<file path="config.mk">
export PLATFORM = asap7
export DESIGN_NAME = mux16_rr_arbiter
export DESIGN_NICKNAME = d
export VERILOG_FILES = /design/src/rtl/mux16_rr_arbiter.sv
export SDC_FILE = /design/constraint.sdc
export NUM_CORES = 1
export LEC_CHECK = 0
export BUFFER_PORTS_ARGS = -buffer_cell BUFx2_ASAP7_75t_R
export CAP_MARGIN = 20
export CORE_MARGIN = 2
export CORE_UTILIZATION = 55
export CORNER = TC
export CTS_CLUSTER_DIAMETER = 30
export DETAILED_ROUTE_END_ITERATION = 7
export HOLD_SLACK_MARGIN = 12.0
export PLACE_DENSITY = 0.81
export SKIP_CTS_REPAIR_TIMING = 1
export SLEW_MARGIN = 20
export SYNTH_ARGS = -nofsm -noshare
export SYNTH_HDL_FRONTEND = slang
export SYNTH_SLANG_ARGS = --single-unit
</file>
<file path="constraint.sdc">
# times in ps, capacitances in fF
create_clock -name clk -period 610 [get_ports clk]
set_input_delay 122 -clock clk [delete_from_list [all_inputs] [get_ports clk]]
set_output_delay 122 -clock clk [all_outputs]
set_load 2 [all_outputs]
</file>
<file path="src/rtl/mux16_rr_arbiter.sv">
// Round-robin arbiter that owns the select of a shared 16:1 bit mux.
// Grant tenure is bounded by MAX_HOLD whenever another eligible requester is waiting.
module mux16_rr_arbiter #(
   parameter int MAX_HOLD = 8
) (
   input  logic        clk,
   input  logic        rst,
   input  logic        en,
   input  logic [15:0] req,
   input  logic        cfg_we,
   input  logic [15:0] cfg_data,
   output logic [3:0]  sel,
   output logic [15:0] gnt,
   output logic        busy,
   output logic [15:0] mask
);

   localparam int CW = (MAX_HOLD < 2) ? 1 : $clog2(MAX_HOLD + 1);
   localparam logic [CW-1:0] HOLD_LIMIT = CW'(MAX_HOLD);

   typedef enum logic [0:0] {
      IDLE  = 1'b0,
      GRANT = 1'b1
   } state_t;

   state_t         state_r, state_nxt_s;
   logic [3:0]     ptr_r, ptr_nxt_s;
   logic [CW-1:0]  cnt_r, cnt_nxt_s;
   logic [3:0]     sel_r, sel_nxt_s;
   logic [15:0]    gnt_r, gnt_nxt_s;
   logic           busy_r, busy_nxt_s;
   logic [15:0]    mask_r;
   logic [15:0]    elig_s, owner_oh_s, others_s;
   logic           release_s;
   logic [4:0]     pick_idle_s, pick_hand_s;

   // First set bit of vec scanning start+1, start+2, ... wrapping at 16; bit 4 flags a hit.
   function automatic logic [4:0] rr_pick(input logic [15:0] vec, input logic [3:0] start);
      logic [4:0] res;
      logic [3:0] idx;
      res = 5'd0;
      for (int i = 1; i <= 16; i++) begin
         idx = start + i[3:0];
         if (!res[4] && vec[idx]) begin
            res = {1'b1, idx};
         end else begin
            res = res;
         end
      end
      return res;
   endfunction

   assign elig_s      = req & mask_r;
   assign owner_oh_s  = 16'h0001 << sel_r;
   assign others_s    = elig_s & ~owner_oh_s;
   assign pick_idle_s = rr_pick(elig_s, ptr_r);
   assign pick_hand_s = rr_pick(others_s, sel_r);
   // Release order mirrors priority: disable, owner drop or mask-out, then hold expiry.
   assign release_s   = !en || !req[sel_r] || !mask_r[sel_r] ||
                        ((cnt_r == HOLD_LIMIT) && (others_s != 16'h0000));

   // Next-state and next-output decode for the grant FSM.
   always_comb begin
      state_nxt_s = state_r;
      ptr_nxt_s   = ptr_r;
      cnt_nxt_s   = cnt_r;
      sel_nxt_s   = sel_r;
      case (state_r)
         IDLE: begin
            if (en && pick_idle_s[4]) begin
               state_nxt_s = GRANT;
               sel_nxt_s   = pick_idle_s[3:0];
               cnt_nxt_s   = CW'(1'b1);
            end else begin
               state_nxt_s = IDLE;
            end
         end
         GRANT: begin
            if (release_s) begin
               ptr_nxt_s = sel_r;
               if (en && pick_hand_s[4]) begin
                  state_nxt_s = GRANT;
                  sel_nxt_s   = pick_hand_s[3:0];
                  cnt_nxt_s   = CW'(1'b1);
               end else begin
                  state_nxt_s = IDLE;
                  cnt_nxt_s   = '0;
               end
            end else if (cnt_r != HOLD_LIMIT) begin
               cnt_nxt_s = cnt_r + CW'(1'b1);
            end else begin
               cnt_nxt_s = cnt_r;
            end
         end
         default: begin
            state_nxt_s = IDLE;
            cnt_nxt_s   = '0;
         end
      endcase
      busy_nxt_s = (state_nxt_s == GRANT);
      if (busy_nxt_s) begin
         gnt_nxt_s = 16'h0001 << sel_nxt_s;
      end else begin
         gnt_nxt_s = 16'h0000;
      end
   end

   // State, pointer, counter, mask and registered outputs.
   always_ff @(posedge clk) begin
      if (rst) begin
         state_r <= IDLE;
         ptr_r   <= 4'd15;
         cnt_r   <= '0;
         sel_r   <= 4'd0;
         gnt_r   <= 16'h0000;
         busy_r  <= 1'b0;
         mask_r  <= 16'hFFFF;
      end else begin
         state_r <= state_nxt_s;
         ptr_r   <= ptr_nxt_s;
         cnt_r   <= cnt_nxt_s;
         sel_r   <= sel_nxt_s;
         gnt_r   <= gnt_nxt_s;
         busy_r  <= busy_nxt_s;
         if (cfg_we) begin
            mask_r <= cfg_data;
         end else begin
            mask_r <= mask_r;
         end
      end
   end

   assign sel  = sel_r;
   assign gnt  = gnt_r;
   assign busy = busy_r;
   assign mask = mask_r;

endmodule

</file>
==> run metrics, run 1 <==
status=finished, final reports clean; number of port buffers=72; TritonCTS Buffers=5; Antenna diodes=0; Crit path largest cell delay=84 ps; cells along the critical path=BUFx3 -> AND2x2 -> AND3x1 -> OR4x1 -> AO22x1 -> OR5x1 -> OR5x1 -> BUFx3 -> OR3x1 -> AO33x2 -> OA211x2 -> AO21x2 -> NAND2x1 -> AND4x1; Seq/Total Area, Yosys=between 10% and 20%; clk slew on worst S/H paths=around 28 ps; Max Buffers Root-to-Sink=2; Via Count=between 10000 and 15000; Final setup viols=0; post-synthesis adder-cell area fraction=0%; clock tree root driver cell=BUFx4; clock skew=4.58 ps; Distinct cells, synth=45; Worst EP arrival=652 ps; slowest CP cell=DFFHQNx2; H-tree levels=2; syn nets=1008; synth top area cells=DFFHQNx1 12%, AND3x1 7.4%, OR3x1 7.0%; clock insertion delay at the later pin of the skew report=61 ps; final critical-path share of the clock period=between 90% and 100%; area of the multi-input gates=84.1 µm²; maximum VDD drop=4.58 mV; reg-to-reg startpoint=ptr_r[0]; largest net degree at the start of global routing=33; post-route cell area=121 µm²; xor and xnor area share after synthesis=between 4 and 5%; Area Overhead vs Synth=14.5%; total power divided by cell area=14400 nW/µm²; Starting Density=56.7%; Placement Cell Area=118 µm²; Worst Path Required=658 ps; final hold viol count=0; M2 Use GR=24.8%; Slew HR=65.1%; Hold/Removal Path Class=flop to flop; Ys Warns=1; Initial DRT Pass Iterations=4; Final Slew Violations=0; fin nets=1138; crit path kind=flop to flop; IO Pins=73; post-synthesis cell area=between 100 and 150 µm²; post-synth top area share=between 10% and 20%; worst-path fanout max=8; compound-cell area share of the yosys netlist=approximately 30%; top-count cell post-synth=AND3x1; Detailed Route WL=3120 µm; initial drt markers=352; CTS tree=done; Fmax=1.65 GHz; grt peak-use layer=M2; worst slew pin tran=112 ps; dpl hpwl=2510 µm; synthesized flop and latch total=45; M3 WL=1460 µm; Setup crit end kind=flop; remaining antenna violation count=0; Die X=17.8 µm; Core Rows=50; RePlAce Congestion=0.653; M3 GRT Util=22.2%; dpl cells=about 1200; largest family of logic cells by synthesized area=simple AND/OR/NAND/NOR gates; simple-gate share of the synthesized area=44.3%; Mapped Cells=972; Top FF cell, synth=DFFHQNx1; ys async rst share=0%; routed vias/inst=about 8.9; total global-route track usage=between 10 and 15%; clock sinks=45; M2 Wirelength=998 µm; CORE AREA=186 µm²; # DRC=0; die area=roughly 320 µm²; grt M4 use=about 4.6%; Synth area leader=DFFHQNx1; sequential cell area=13.2 µm²; Leakage=108 nW; worst setup path start=ptr_r[0]; max capacitance violation total=0; commonest cells in the netlist=89 x AND3x1, 84 x OR3x1, 82 x NAND2x1, 68 x AO21x1, 60 x INVx1; hold path start=mask[10]; DIE HEIGHT=approximately 18 µm; final-layout fill cell count=992; CP startpoint kind=flop; wire length on M4=578 µm; min Tclk post-route=604 ps; first-pass GRT wire length=4640 µm; Final Non-Filler Cells=approximately 1200; Mean Syn Cell Area=0.108 µm²; Routed WL per cell=between 2 and 3 µm; vias in the first global route=8985; share of cells above drive strength 1=39.8%; grt total ovfl=0
final cells by class:
class	count	area share [%]
Multi-Input combinational cell	797	69.7
Inverter	62	2.31
Tap cell	100	2.42
Sequential cell	45	10.9
Timing Repair Buffer	191	13.5
Clock buffer	8	1.21
cell usage in the layout (no fill, tap or decap), types with 4 or more instances in the layout:
master,netlist,routed
OR2x2,44,44
XOR2x2,4,4
BUFx3,8,109
AOI211x1,4,4
AO21x1,68,67
NOR3x1,11,11
OA211x2,36,36
OA33x2,5,5
NAND2x1,82,83
AND3x1,89,89
BUFx4,0,5
AOI22x1,6,6
OR5x1,13,13
OA22x2,5,5
AO32x1,21,21
BUFx2,56,73
OR4x1,36,36
AND5x1,11,11
INVx1,60,58
OR3x1,84,84
OA221x2,4,4
XNOR2x2,24,24
DFFHQNx1,45,40
OA31x2,9,9
OAI21x1,14,14
AO221x1,9,9
AO33x2,13,13
AOI21x1,17,17
AO22x1,6,6
OAI22x1,4,5
AND4x1,38,38
NOR2x1,43,43
AND2x2,48,48
AOI221x1,6,6
DFFHQNx2,0,5
BUFx6f,6,10
OA21x2,28,28
power by group:
part / internal, W / switching (W) / total (W)
sequential: 0.000112 / 0.0000188 / 0.000130
clock: 0.0000490 / 0.0000310 / 0.0000800
combinational: 0.000715 / 0.000818 / 0.00153
worst paths after layout:
path	endpoint	slack (ps)	cells after the start
worst max-delay path	gnt[6]	6	14
worst min-delay path	mask[10]	67	2
worst max register to register	gnt[6]	6	14
worst min register to register	mask[10]	67	2
state kept, by name, summed over array words and instances (netlist names):
| register | flops |
|---|---|
| ptr_r | 4 |
| gnt | 16 |
| mask | 16 |
| sel | 4 |
| cnt_r | 4 |
| busy | 1 |
through the flow:
| step | hold slack, ps | utilization (%) | TNS (ps) | setup slack [ps] | total power (W) |
|---|---|---|---|---|---|
| floorplan | 65.7 | - | 0 | 6.33 | 0.00137 |
| global placement | 67.1 | 63.3 | 0 | 1.09 | 0.00161 |
| detailed placement | 67.9 | 63.3 | -18.5 | -4.92 | 0.00162 |
| CTS | 67.5 | 64.1 | -25.6 | -6.80 | 0.00170 |
| global route | 68.8 | 64.9 | -4.34 | -2.01 | 0.00179 |
| finish | 66.6 | 64.9 | 0 | 5.54 | 0.00174 |
per-layer routing:
layer	part of all wire, %	vias to the layer above
M3	47	1138
M5	2.6	2
M6	0	0
M7	0	-
M1	-	3924
M2	32	5490
M4	19	122
logic make-up after synthesis:
logic type,after synthesis
DFF,45
AOI/OAI and AO/OA,263
buffers and inverters,132
and+or+nand+nor,502
xor gates and xnor gates,30
worst max-delay path, delay by kind of cell (launching register included):
family	cells	cell delay, ps
and+or+nand+nor	8	300
DFF	1	84
buffers and inverters	2	59
AOI/OAI and AO/OA	4	144
No activity file was read; power rests on OpenSTA's default activity.
==> run 2: changes to the inputs <==
--- a/config.mk
+++ b/config.mk
@@ -14,6 +14,7 @@
 export DETAILED_ROUTE_END_ITERATION = 7
 export HOLD_SLACK_MARGIN = 12.0
 export PLACE_DENSITY = 0.81
+export SETUP_SLACK_MARGIN = 50.0
 export SKIP_CTS_REPAIR_TIMING = 1
 export SLEW_MARGIN = 20
 export SYNTH_ARGS = -nofsm -noshare
==> run 2 against run 1 <==
Net effect: utilization is 0.83 points higher; clock power is 15% lower; worst hold slack better by 0.27 ps; routed wire length is 2.4% higher; combinational power is 3% higher.
==> run metrics, run 2 (synthesized netlist as in run 1, its figures left out) <==
Core Rows=50 (unchanged); reg-to-reg startpoint=ptr_r[2]; clock insertion delay at the later pin of the skew report=62 ps (about the same); CORE AREA=186 µm² (unchanged); initial drt markers=425 (+21%); commonest non-fill, non-tap cell in the layout=BUFx3; RePlAce Congestion=0.649 (-0.58%); maximum VDD drop=4.12 mV (-10%); Initial DRT Pass Iterations=4 (unchanged); CP startpoint kind=flop; worst setup path start=ptr_r[2]; share of cells above drive strength 1=40.8% (+1.0 points); status=finished, final reports clean; grt total ovfl=0 (unchanged); vias in the first global route=8919 (-0.73%); worst-path fanout max=11 (+3); worst slew pin tran=98.5 ps (-13.1 ps); hold_ws=66.9 ps (+0.268 ps); first-pass GRT wire length=4670 µm (+0.80%); die area=318 µm² (unchanged); IO Pins=73 (unchanged); total global-route track usage=11.1% (+0.073 points); Routed WL per cell=2.64 µm (+2.0%); Setup crit end kind=flop; largest net degree at the start of global routing=37 (+12%); remaining antenna violation count=0 (unchanged); Final Slew Violations=0 (unchanged); DIE HEIGHT=17.8 µm (unchanged); Largest delay share family, worst path=simple AND/OR/NAND/NOR gates; Worst Path Required=658 ps (about the same); Final setup viols=0 (unchanged); clock sinks=45 (unchanged); final-layout fill cell count=999 (+0.71%); number of port buffers=72 (unchanged); clock skew=4.31 ps (-0.262 ps); Fmax=1.65 GHz (-0.25%); # DRC=0 (unchanged); H-tree levels=2 (unchanged); setup tns final=0 ps (unchanged); RSZ-0062 raised after global routing=yes; total power divided by cell area=14500 nW/µm² (+0.70%); fin nets=1142 (+0.35%); max capacitance violation total=0 (unchanged); Buf/Inv on CP=3 (+1); TritonCTS Buffers=5 (unchanged); Hold/Removal Path Class=flop to flop; Placement Cell Area=117 µm² (-0.21%); Starting Density=56.7% (unchanged); clk slew on worst S/H paths=30 ps (+2 ps); min Tclk post-route=606 ps (+1.49 ps); Crit path largest cell delay=64 ps (-20 ps); Detailed Route WL=3190 µm (+2.4%); post-route cell area=122 µm² (+1.3%); Slew HR=69.2% (+4.1 points); Max Buffers Root-to-Sink=2 (unchanged); final hold viol count=0 (unchanged); setup ws final=4.05 ps (-1.49 ps); CTS tree=done; Antenna diodes=0 (unchanged); slowest CP cell=OR5x1; Worst EP arrival=654 ps (+2 ps); Area Overhead vs Synth=16.0%; crit path kind=flop to flop; Leakage=110 nW (+1.8%); commonest non-fill, non-tap cells in the layout=102 x BUFx3, 84 x AND3x1, 84 x OR3x1, 82 x NAND2x1, 73 x BUFx2; dpl hpwl=2490 µm (-0.61%); Die X=17.8 µm (unchanged); cells along the critical path=BUFx10 -> OA21x2 -> AO21x2 -> BUFx6f -> OR3x1 -> AO33x2 -> OR4x1 -> OR5x1 -> BUFx3 -> OR3x1 -> AO33x2 -> OA211x2 -> AO21x2 -> NAND2x2 -> AND5x1; final critical-path share of the clock period=99.3% (+0.24 points); clock tree root driver cell=BUFx4; Worst Setup Slack post-DPL=-5.31 ps (-0.391 ps); Via Count=10800 (+1.4%); hold path start=mask[6]; routed vias/inst=8.97 (+1.1%)
==> run 2: worst reg2reg max path, stage by stage, from the launching register on <==
cell      delay [ps]
DFFHQNx1          62
BUFx10            32
OA21x2            29
AO21x2            34
BUFx6f            26
OR3x1             33
AO33x2            43
OR4x1             40
OR5x1             64
BUFx3             30
OR3x1             31
AO33x2            40
OA211x2           36
AO21x2            33
NAND2x2           21
AND5x1            39
==> run 2: per-layer routing <==
| layer | track usage (%) | up-vias | wire length (µm) |
|---|---|---|---|
| M7 | 0.0882 | - | 2 |
| M6 | 0.0760 | 2 | 3 |
| M5 | 1.93 | 4 | 91 |
| M4 | 4.81 | 127 | 611 |
| M3 | 22.1 | 1232 | 1500 |
| M2 | 24.7 | 5524 | 980 |
| M1 | - | 3938 | - |
==> run 2: power by group <==
group          total [W]  switching, W  internal, W
Combinational    0.00158      0.000838     0.000746
Clock          0.0000677     0.0000341    0.0000336
Sequential      0.000126     0.0000149     0.000111
==> run 2: layout make-up <==
cell class | count | area (µm²) | share of cell area, %
multi-input cells | 799 | 85.2 | 69.7
clock buffers | 6 | 0.948 | 0.775
clock inverters | 2 | 0.233 | 0.191
inverters | 62 | 2.78 | 2.28
repair buffers | 193 | 17.0 | 13.9
flip-flops and latches | 45 | 13.2 | 10.8
well taps | 100 | 2.92 | 2.39
==> run 2: final timing paths <==
check,endpoint,slack [ps],cells past startpoint
worst min-delay path,mask[6],67,2
worst max-delay path,gnt[10],4,15
worst max register to register,gnt[10],4,15
worst min register to register,mask[6],67,2
==> run 2: stage by stage <==
stage	util (%)	power (W)	instances
6_report	65.7	0.00178	1207
5_1_grt	65.7	0.00183	1207
4_1_cts	63.8	0.00169	1183
3_5_place_dp	63.2	0.00163	1175
3_3_place_gp	63.2	0.00161	1175
2_1_floorplan	-	0.00138	972
